--- config.mk ---
export PLATFORM = ihp-sg13g2
export DESIGN_NAME = conv_window_gen
export DESIGN_NICKNAME = d
export VERILOG_FILES = /design/src/rtl/conv_window_gen.sv
export SDC_FILE = /design/constraint.sdc
export NUM_CORES = 1
export LEC_CHECK = 0
export BUFFER_PORTS_ARGS = -buffer_cell sg13g2_buf_2
export CAP_MARGIN = 10
export CORE_UTILIZATION = 60
export DETAILED_ROUTE_END_ITERATION = 10
export PLACE_DENSITY = 0.82
export SYNTH_ARGS = -nofsm -noshare
export SYNTH_HDL_FRONTEND = slang
export SYNTH_SLANG_ARGS = --single-unit
export TNS_END_PERCENT = 1
--- constraint.sdc ---
create_clock -name clock -period 1.5 [get_ports clock]
set_input_delay 0.075 -clock clock [delete_from_list [all_inputs] [get_ports clock]]
set_output_delay 0.075 -clock clock [all_outputs]
set_load 0.005 [all_outputs]
--- src/rtl/conv_window_gen.sv ---
`default_nettype none
// ============================================================================
// conv_window_gen : streaming 3x3 sliding-window generator feeding the conv ALU.
// Define CONV_WIN_STRIDE2_EN to emit only even-aligned windows (stride 2).
// Revision: 1.0
// ============================================================================
module conv_window_gen #(
  parameter  int N    = 8,
  parameter  int IMG  = 28,
  localparam int FOUT = 9 * N,
  localparam int CW   = $clog2(IMG)
) (
  input  logic            clock,
  input  logic            reset,
  input  logic [N-1:0]    in_pixel,
  input  logic            in_valid,
  output logic            in_ready,
  output logic [FOUT-1:0] win_out,
  output logic            out_valid,
  input  logic            out_ready,
  output logic [CW-1:0]   out_row,
  output logic [CW-1:0]   out_col,
  output logic            frame_done
);

  localparam logic [CW-1:0] C_LAST = CW'(IMG - 1);
  localparam logic [CW-1:0] C_TWO  = CW'(2);
  localparam logic [CW-1:0] C_ONE  = CW'(1);

  logic [CW-1:0]   row_q, row_d;
  logic [CW-1:0]   col_q, col_d;
  logic            frame_done_q, frame_done_d;
  logic            out_valid_q, out_valid_d;
  logic [FOUT-1:0] win_out_q, win_out_d;
  logic [CW-1:0]   out_row_q, out_row_d;
  logic [CW-1:0]   out_col_q, out_col_d;

  logic [N-1:0]    lb0_q [IMG];
  logic [N-1:0]    lb0_d [IMG];
  logic [N-1:0]    lb1_q [IMG];
  logic [N-1:0]    lb1_d [IMG];
  logic [N-1:0]    win_q [9];
  logic [N-1:0]    win_d [9];

  logic            accept;
  logic            emit;

  assign in_ready   = !reset && (!out_valid_q || out_ready);
  assign accept     = in_valid && in_ready;
  assign win_out    = win_out_q;
  assign out_valid  = out_valid_q;
  assign out_row    = out_row_q;
  assign out_col    = out_col_q;
  assign frame_done = frame_done_q;

  always_comb begin
    row_d        = row_q;
    col_d        = col_q;
    frame_done_d = 1'b0;
    if (accept) begin
      if (col_q == C_LAST) begin
        col_d = '0;
        if (row_q == C_LAST) begin
          row_d        = '0;
          frame_done_d = 1'b1;
        end else begin
          row_d = row_q + C_ONE;
        end
      end else begin
        col_d = col_q + C_ONE;
      end
    end
  end

  // Row 0 of the window comes from the older line buffer, row 2 is the live pixel.
  always_comb begin
    lb0_d = lb0_q;
    lb1_d = lb1_q;
    win_d = win_q;
    if (accept) begin
      lb0_d[col_q] = in_pixel;
      lb1_d[col_q] = lb0_q[col_q];
      for (int r = 0; r < 3; r++) begin
        win_d[r*3]     = win_q[r*3 + 1];
        win_d[r*3 + 1] = win_q[r*3 + 2];
      end
      win_d[2] = lb1_q[col_q];
      win_d[5] = lb0_q[col_q];
      win_d[8] = in_pixel;
    end
  end

  always_comb begin
    emit = accept && (row_q >= C_TWO) && (col_q >= C_TWO);
`ifdef CONV_WIN_STRIDE2_EN
    // (row-2) and (col-2) are even exactly when row and col are even.
    emit = emit && !row_q[0] && !col_q[0];
`endif
  end

  always_comb begin
    out_valid_d = out_valid_q;
    win_out_d   = win_out_q;
    out_row_d   = out_row_q;
    out_col_d   = out_col_q;
    if (emit) begin
      out_valid_d = 1'b1;
      for (int k = 0; k < 9; k++) begin
        win_out_d[k*N +: N] = win_d[k];
      end
      out_row_d = row_q - C_TWO;
      out_col_d = col_q - C_TWO;
    end else if (out_ready) begin
      out_valid_d = 1'b0;
    end
  end

  always_ff @(posedge clock) begin
    if (reset) begin
      row_q        <= '0;
      col_q        <= '0;
      frame_done_q <= 1'b0;
      out_valid_q  <= 1'b0;
      win_out_q    <= '0;
      out_row_q    <= '0;
      out_col_q    <= '0;
    end else begin
      row_q        <= row_d;
      col_q        <= col_d;
      frame_done_q <= frame_done_d;
      out_valid_q  <= out_valid_d;
      win_out_q    <= win_out_d;
      out_row_q    <= out_row_d;
      out_col_q    <= out_col_d;
    end
  end

  // Storage is always overwritten within a frame before it reaches an output.
  always_ff @(posedge clock) begin
    lb0_q <= lb0_d;
    lb1_q <= lb1_d;
    win_q <= win_d;
  end

endmodule
`default_nettype wire
==> out/metrics.cfg, run 1 <==
[placed_design]
io_buffer_count=96
routabilityCongestion=0.466
dpl_worst_slack_ns=-0.573
dp.final_hpwl_um=78200

[synth]
synth_top_area_cells=sg13g2_dfrbpq_1 58%, sg13g2_mux2_1 16%, sg13g2_nor2_1 3.5%
postSynthAreaPerCell_um2=22.3
synth_sequential_area_ratio_pct=57.6
synthDominantCellAreaShare_pct=57.6
yosys_most_used_dff=sg13g2_dfrbpq_1
syn-cell-area_um2=52200
synth.most_common_cell=sg13g2_dfrbpq_1
synth.cells.most_frequent=614 x sg13g2_dfrbpq_1, 468 x sg13g2_mux2_1, 249 x sg13g2_nor2_1
ys.warnings.count=1
postSynthRegisterBits=614
synth_cell_types=38
synthCells=2343
netlist.top_cell.by_area=sg13g2_dfrbpq_1

[floorplanning]
start_util_pct=60.9
floorplan.io_pins=97
dieWidth_um=330
rows=77
die_h_um=330
floorplan.tapcells=0
die_area_um2=109000
core-area_um2=85800

[global_route]
grt_pass1_wl_um=164000
grtUsageTotal_pct=12.9
globalRouteOverflowTotal=0
vias_in_the_first_global_route=21202
antenna_found_initial=0
grt_max_degree=17

[timing]
tightest_slew_ns=0.329
setup_viol=267
drv_slew=0
timing.fmax_ghz=0.602
finalHoldViolations=0
fanout_violations=1
fin_crit_ns=1.66
fin_skew_ns=0.00836
post-route-worst-setup-slack_ns=-0.160
timing.slew.headroom_pct=86.9
rsz0062_at_grt=yes
timing.final.crit_share_pct=111

[worst_hold_path]
hold_class=input pin to flip-flop
hold_path_startpoint=in_pixel[0]
worst_hold_path.endpoint=lb0_q[88]
min_delay_path_depth=2

[worst_setup_path]
setup.worst_path.start_class=flip-flop
r2r_end=win_out[47]
cp_data_arrival_time_ns=1.85
critPathCaptureType=flip-flop
reg2reg_from=col_q[1]
critPathKind=flip-flop to flip-flop
cp_data_required_time_ns=1.69
cp_max_fo=8
r2r_setup_slack_ns=-0.16
worst-r2r-cell-count=9

[clocking]
cts-htree-levels=4
clockRootBuffer=sg13g2_buf_16
tritoncts_num_sinks=614
clkSlewWorstSetupHoldPaths_ns=0.03
cts_tree=built
clock_tree.buffer_depth=3
clk-insertion-delay-late_ns=0.33
cts_inserted_buffers=94

[final_layout]
finalNetCount=3332
layout-drive-gt1-share_pct=16.5
syn2layout_area_growth_pct=22.8
area_taken_by_multi_input_logic_gates_um2=18100
antenna_cells_inserted=0
n_fill_cell=3055
seqCellArea_um2=30100

[route]
drt-vias-per-instance=6.31
detail_route.drc_violations=0
avgRoutedWirePerCell_um=33.7
drt_first_pass_iters=5
vias=20953
drt_iter0_markers=1506
ant_nets=0
drt_wl_total_um=112000

[pwr]
cell_internal_pwr_mw=34.3
power.sequential.fraction_pct=58.0
worst_ir_drop_vdd_uv=19300
comb_power_share_pct=7.2
power.switching_mw=6.69
p_leak_nw=1940
finalPower_mw=41.0
power_density_nw_per_um2=639
clock_power_share_pct=34.8
switching_share_pct=16.3

[status]
failed_checks=max-fanout violations, negative setup slack
run_status=finished with violations

[flow_run]
cap_violations=0

-- area by class of cell --
| cell class | count | area share [%] |
|---|---|---|
| Tie cell | 614 | 6.95 |
| Multi-Input combinational cell | 1455 | 28.1 |
| Sequential cell | 614 | 46.9 |
| Inverter | 19 | 0.164 |
| Timing Repair Buffer | 522 | 11.0 |
| Clock buffer | 97 | 6.86 |
| Clock inverter | 1 | 0.0113 |
-- registers in the layout, summed over array words and instances, names as in the netlist, 5 cells and up --
register  cells
out_row       5
col_q         5
lb0_q       224
win_out      72
row_q         5
out_col       5
lb1_q       224
win_q        72
-- metrics by stage --
stage / cells / hold WS (ns) / TNS [ns] / util (%) / instance area [µm²]
after global placement: 3207 / 0.271 / -21.90 / 67.7 / 58100
after detailed placement: 3209 / 0.276 / -137.58 / 67.7 / 58100
after floorplan: 2956 / 0.217 / 0 / - / 56700
after global routing: 3322 / 0.0322 / -44.80 / 74.8 / 64100
final: 3322 / 0.0581 / -21.16 / 74.8 / 64100
after CTS: 3321 / 0.0108 / -17.49 / 74.0 / 63500
-- logic make-up after synthesis --
family	after synthesis	synth area share [%]
flops	614	57.6
simple gates	582	8.94
mux	494	18.2
compound gates	375	6.89
buf+inv	273	8.29
xor+xnor	4	0.111
other cells	1	0.0139
-- worst max-delay path by stage --
stage,startpoint,end,slack (ns),depth (start not counted)
after floorplan,col_q[1],lb1_q[74],0.15,9
final,col_q[1],win_out[47],-0.16,9
after global placement,col_q[1],lb1_q[187],-0.20,10
after CTS,col_q[1],lb1_q[214],-0.15,9
after global routing,col_q[1],lb1_q[216],-0.25,11
after detailed placement,col_q[1],lb1_q[4],-0.57,9
-- critical path: stages, from the launching register on --
cell             delay, ns
sg13g2_dfrbpq_2       0.21
sg13g2_buf_8          0.11
sg13g2_buf_16         0.09
sg13g2_mux2_1         0.17
sg13g2_a22oi_1        0.14
sg13g2_nand3_1        0.24
sg13g2_a221oi_1       0.23
sg13g2_buf_8          0.16
sg13g2_buf_2          0.09
sg13g2_a21oi_1        0.08
-- power groups by stage --
stage / logic, mW / registers [mW] / clock network [mW]
detailed placement: 2.47 / 23.9 / 0
CTS: 2.79 / 23.8 / 14.2
floorplan: 1.82 / 23.8 / 0
global route: 3.15 / 23.8 / 14.8
finish: 2.96 / 23.8 / 14.2
global placement: 2.40 / 23.9 / 0
-- layer usage --
metal / share of wire [%] / wire length, µm / GRT usage, %
Metal3: 40 / 45300 / 19.0
Metal5: 0.23 / 254 / 0.124
Metal4: 6.1 / 6880 / 0.796
Metal2: 53 / 59500 / 33.3
-- repair_timing --
| action | 4_1_cts | 5_1_grt |
|---|---|---|
| gates cloned | 0 | 0 |
| hold buffers | 3 | 0 |
| setup buffers | 12 | 1 |
| pin swaps | 55 | 25 |
| resized for setup | 125 | 94 |
| endpoints found under the setup margin | 549 | 418 |
| hold endpoints to repair | 6 | 0 |
-- placed cells by master, fill, tap and decap left out, drive strengths merged --
cell type    instances
o21ai              153
and2                23
a21oi              138
xnor2                3
or2                  3
or4                  2
tiehi              614
xor2                 1
nand3b               3
and3                 2
nor2b               11
nor2               254
nand2              167
nand4               22
buf                616
nor4                 2
dlygate4sd3          3
nand3               17
inv                 20
dfrbpq             614
a221oi               8
mux2               468
nor3                68
a22oi               76
mux4                26
nand2b               8
No activity file was read; power rests on OpenSTA's default activity.
==> run 2: changes to the inputs <==
--- a/config.mk
+++ b/config.mk
@@ -7,9 +7,9 @@
 export LEC_CHECK = 0
 export BUFFER_PORTS_ARGS = -buffer_cell sg13g2_buf_2
 export CAP_MARGIN = 10
-export CORE_UTILIZATION = 60
+export CORE_UTILIZATION = 50
 export DETAILED_ROUTE_END_ITERATION = 10
-export PLACE_DENSITY = 0.82
+export PLACE_DENSITY = 0.7
 export SYNTH_ARGS = -nofsm -noshare
 export SYNTH_HDL_FRONTEND = slang
 export SYNTH_SLANG_ARGS = --single-unit
==> constraint.sdc (replaced) <==
create_clock -name clock -period 1.75 [get_ports clock]
set_input_delay 0.0875 -clock clock [delete_from_list [all_inputs] [get_ports clock]]
set_output_delay 0.0875 -clock clock [all_outputs]
set_load 0.005 [all_outputs]
==> out/metrics.cfg, run 2 (synthesis gave the netlist of run 1 again) <==
[timing]
fin_crit_ns=1.70
tightest_slew_ns=0.389
drv_slew=0
timing.slew.headroom_pct=84.5
timing.final.crit_share_pct=97.0
finalHoldViolations=0
timing.fmax_ghz=0.589
post-route-worst-setup-slack_ns=0.0528
fin_skew_ns=0.00827
rsz0062_at_grt=yes
setup_viol=0
fanout_violations=1

[placed_design]
io_buffer_count=96
dpl_worst_slack_ns=-0.0386
routabilityCongestion=0.468
dp.final_hpwl_um=77500

[final_layout]
final_core_util_pct=59.6
most-common-layout-cells=614 x sg13g2_tiehi, 611 x sg13g2_dfrbpq_1, 468 x sg13g2_mux2_1
antenna_cells_inserted=0
final_common_cell=sg13g2_tiehi
syn2layout_area_growth_pct=18.3
layout-drive-gt1-share_pct=12.0
reg_top3=lb0_q x224, lb1_q x224
finalNetCount=3285

[global_route]
gr-usage-metal3_pct=16.7
most_crowded_layer_after_global_routing=Metal2
grtUsageTotal_pct=10.2
grt_pass1_wl_um=152000
grt_max_degree=17
global_route.usage.metal2_pct=24.7
globalRouteOverflowTotal=0
vias_in_the_first_global_route=20406
antenna_found_initial=0
globalRoutemetal4Util_pct=0.201

[floorplanning]
start_util_pct=50.4
floorplan.tapcells=0
floorplan.io_pins=97
dieWidth_um=358
rows=85
die_h_um=358
core-area_um2=104000
die_area_um2=128000

[worst_hold_path]
min_delay_path_depth=2
hold_class=input pin to flip-flop
worst_hold_path.endpoint=lb0_q[194]
hold_path_startpoint=in_pixel[2]

[clocking]
clockRootBuffer=sg13g2_buf_16
cts_inserted_buffers=94
tritoncts_num_sinks=614
cts-htree-levels=4
clk-insertion-delay-late_ns=0.33
clock_tree.buffer_depth=3
cts_tree=built
clkSlewWorstSetupHoldPaths_ns=0.03

[route]
drt_iter0_markers=846
metal3WireLength_um=45600
detail_route.drc_violations=0
vias=19386
drt-vias-per-instance=5.92
drt_first_pass_iters=5
ant_nets=0
avgRoutedWirePerCell_um=31.1
routed-wl-metal4_um=3240
route.layer.metal2.wl_um=52700
drt_wl_total_um=102000

[worst_setup_path]
r2r_setup_slack_ns=0.05
critPathCaptureType=flip-flop
setup.worst_path.start_class=flip-flop
reg2reg_from=col_q[1]
worst-r2r-cell-count=11
cp_data_arrival_time_ns=1.90
cp_data_required_time_ns=1.95
r2r_end=lb1_q[19]
cp_max_fo=8
critPathKind=flip-flop to flip-flop

[status]
run_status=finished with violations
failed_checks=max-fanout violations

[pwr]
worst_ir_drop_vdd_uv=18000
power_density_nw_per_um2=561
p_leak_nw=3050

[flow_run]
cap_violations=0

==> run 2: power by group <==
group	switching [mW]	internal (mW)	total, mW
registers	0.243	20.1	20.3
clock network	4.12	8.05	12.2
logic	1.16	1.02	2.18
==> run 2: critical path: stages (launching register included) <==
cell and delay (ns):
sg13g2_dfrbpq_2 0.22, sg13g2_buf_8 0.11, sg13g2_buf_8 0.09, sg13g2_buf_8 0.08, sg13g2_mux2_1 0.15, sg13g2_a22oi_1 0.10
sg13g2_nand4_1 0.24, sg13g2_a221oi_1 0.21, sg13g2_buf_8 0.16, sg13g2_buf_8 0.08, sg13g2_buf_8 0.07, sg13g2_a21oi_1 0.06
==> run 2: metrics by stage <==
step	setup TNS, ns	area [µm²]	std cells	power, mW	hold slack [ns]
2_1_floorplan	0	56700	2956	21.9	0.230
3_3_place_gp	-0.0382	57100	3164	22.5	0.272
3_5_place_dp	-0.0989	57100	3166	22.6	0.276
4_1_cts	-0.00222	61700	3271	34.7	0.00614
5_1_grt	-0.0821	61800	3275	35.5	0.0243
6_report	0	61800	3275	34.7	0.0440
==> run 2: repair_timing <==
action | 4_1_cts | 5_1_grt
hold buffers | 7 | 0
gates resized for setup | 4 | 28
pin swaps | 1 | 8
endpoints found under the setup margin | 19 | 178
setup buffers | 0 | 4
hold endpoints to repair | 19 | 0
==> run 2: worst max path at each step <==
stage,start,end,slack [ns],depth (start not counted)
final,col_q[1],lb1_q[19],0.05,11
after global routing,out_valid,lb1_q[23],-0.03,9
after CTS,col_q[1],win_out[18],-0.002,10
after detailed placement,col_q[1],win_out[22],-0.04,9
after global placement,col_q[1],win_out[18],-0.02,10
after floorplan,col_q[1],lb1_q[74],0.40,9
==> run 2: layout make-up <==
cell class	count	area (µm²)
tie	614	4460
timing repair buffer	475	4890
multi-input combinational	1455	17800
sequential	614	30100
inverter	19	105
clock inverter	1	7.26
clock buffer	97	4400
fill	5046	41900
==> run 2: per-layer routing <==
layer / share of wire (%) / vias to the layer above
Metal2: 52 / 9026
Metal4: 3.2 / 13
Metal3: 45 / 430
Metal1: - / 9917
Metal5: 0.15 / -
==> run 3: changes to the inputs <==
--- a/config.mk
+++ b/config.mk
@@ -7,9 +7,10 @@
 export LEC_CHECK = 0
 export BUFFER_PORTS_ARGS = -buffer_cell sg13g2_buf_2
 export CAP_MARGIN = 10
-export CORE_UTILIZATION = 50
+export CORE_UTILIZATION = 55
+export CTS_BUF_LIST = sg13g2_buf_2 sg13g2_buf_4 sg13g2_buf_8
 export DETAILED_ROUTE_END_ITERATION = 10
-export PLACE_DENSITY = 0.7
+export PLACE_DENSITY = 0.76
 export SYNTH_ARGS = -nofsm -noshare
 export SYNTH_HDL_FRONTEND = slang
 export SYNTH_SLANG_ARGS = --single-unit
==> out/metrics.cfg, run 3 (synthesis gave the netlist of run 1 again) <==
[route]
drt_first_pass_iters=5
avgRoutedWirePerCell_um=30.1
ant_nets=0
detail_route.drc_violations=0
drt_iter0_markers=1087
vias=19497
drt_wl_total_um=98600
drt-vias-per-instance=5.94

[final_layout]
n_fill_cell=4410
most-common-layout-cells=614 x sg13g2_tiehi, 612 x sg13g2_dfrbpq_1, 468 x sg13g2_mux2_1
area_taken_by_multi_input_logic_gates_um2=17900
reg_top3=lb0_q x224, lb1_q x224
syn2layout_area_growth_pct=14.2
final_core_util_pct=63.3
antenna_cells_inserted=0
seqCellArea_um2=30100
finalNetCount=3290
layout-drive-gt1-share_pct=12.6
final_common_cell=sg13g2_tiehi
final_area_um2=59700

[pwr]
finalPower_mw=29.9
worst_ir_drop_vdd_uv=17400
power.switching_mw=4.83
power.sequential.fraction_pct=67.9
p_leak_nw=2540
switching_share_pct=16.2
power_density_nw_per_um2=501
comb_power_share_pct=7.0
cell_internal_pwr_mw=25.1
clock_power_share_pct=25.1

[worst_setup_path]
setup.worst_path.start_class=flip-flop
r2r_end=lb1_q[147]
timing.critical_path.slowest_cell_delay_ns=0.29
reg2reg_from=col_q[3]
critical_path.startpoint=col_q[3]
cp_data_arrival_time_ns=1.98
timing.critical_path.to=lb1_q[147]
cp_max_fo=8
critPathKind=flip-flop to flip-flop
cp_data_required_time_ns=2.00
worst_path_cell_chain=nor2b_2, and2_1, a22oi_1, nand4_1, a221oi_1, buf_8, buf_2, o21ai_1
worst-r2r-cell-count=8
crit_family=simple AND/OR/NAND/NOR gates
critPathCaptureType=flip-flop
cp_slowest_cell=sg13g2_nand4_1
timing.critical_path.buf_inv=2
r2r_setup_slack_ns=0.02
worst-path-stages=8

[timing]
fanout_violations=1
rsz0062_at_grt=yes
fin_skew_ns=0.0168
setup_viol=0
timing.fmax_ghz=0.578
post-route-worst-setup-slack_ns=0.0198
fin_crit_ns=1.73
timing.final.crit_share_pct=98.9
drv_slew=0
timing.slew.headroom_pct=84.9
finalHoldViolations=0
tightest_slew_ns=0.379
worst_hold_slack_ns=0.0369

[worst_hold_path]
hold_path_startpoint=reset
hold_class=input pin to flip-flop

[status]
failed_checks=max-fanout violations
run_status=finished with violations

[clocking]
clk-insertion-delay-late_ns=0.37
clockRootBuffer=sg13g2_buf_8
cts_tree=built
cts_inserted_buffers=94
clock_tree.buffer_depth=3
tritoncts_num_sinks=614
cts-htree-levels=4
clkSlewWorstSetupHoldPaths_ns=0.04

[placed_design]
routabilityCongestion=0.457
io_buffer_count=96
placedInstanceArea_um2=56900
dp.final_hpwl_um=75700
dpl_worst_slack_ns=-0.117

[global_route]
grt_pass1_wl_um=149000
antenna_found_initial=0
grt_max_degree=17
grtUsageTotal_pct=10.8
globalRouteOverflowTotal=0
vias_in_the_first_global_route=20273

[floorplanning]
die_h_um=343
floorplan.io_pins=97
dieWidth_um=343
rows=81
die_area_um2=118000
start_util_pct=55.4
floorplan.tapcells=0
core-area_um2=94200

[flow_run]
cap_violations=0

==> run 3: worst register-to-register path, stage delays in order (launching register included) <==
cell and delay, ns:
sg13g2_dfrbpq_1 0.27, sg13g2_nor2b_2 0.08, sg13g2_and2_1 0.26, sg13g2_a22oi_1 0.13, sg13g2_nand4_1 0.29, sg13g2_a221oi_1 0.23, sg13g2_buf_8 0.16, sg13g2_buf_2 0.10
sg13g2_o21ai_1 0.07
==> run 3: how the worst min path moves through the flow <==
stage | endpoint | slack, ns | depth (start not counted)
2_1_floorplan | win_q[0] | 0.23 | 1
6_report | win_out[24] | 0.04 | 3
4_1_cts | win_out[24] | 0.003 | 3
5_1_grt | win_out[24] | 0.00004 | 3
3_3_place_gp | lb1_q[27] | 0.27 | 2
3_5_place_dp | lb1_q[218] | 0.28 | 2
==> run 3: metrics by stage <==
stage | instances | TNS [ns]
after global placement | 3164 | -2.14
after detailed placement | 3164 | -4.94
final | 3280 | 0
after CTS | 3271 | -0.0594
after floorplan | 2956 | 0
after global routing | 3280 | -2.88
==> run 3: power groups by stage <==
stage | combinational (mW) | clock, mW | sequential, mW
after floorplan | 1.56 | 0 | 20.4
after global placement | 1.88 | 0 | 20.5
after detailed placement | 1.94 | 0 | 20.5
after CTS | 1.97 | 7.52 | 20.3
after global routing | 2.27 | 8.02 | 20.3
final | 2.09 | 7.51 | 20.3
==> run 3: routing by layer <==
metal	routed length, µm	part of all wire [%]	global-route usage (%)
Metal5	7	0.0071	0
Metal4	3470	3.5	0.233
Metal3	44100	45	17.6
Metal2	51000	52	26.1
==> run 3: cell type report <==
class | count | share of cell area, %
tie cells | 614 | 7.47
repair buffers | 480 | 8.13
clock buffers | 97 | 3.84
flip-flops and latches | 614 | 50.4
inverters | 19 | 0.176
multi-input cells | 1455 | 29.9
clock inverters | 1 | 0.0122
==> run 3: what timing repair did <==
| item | in CTS | in global routing |
|---|---|---|
| pin swaps | 1 | 8 |
| hold buffers | 7 | 1 |
| endpoints found under the hold margin | 32 | 2 |
| endpoints found under the setup margin | 201 | 249 |
| gates resized for setup | 12 | 52 |
| setup buffers | 2 | 8 |
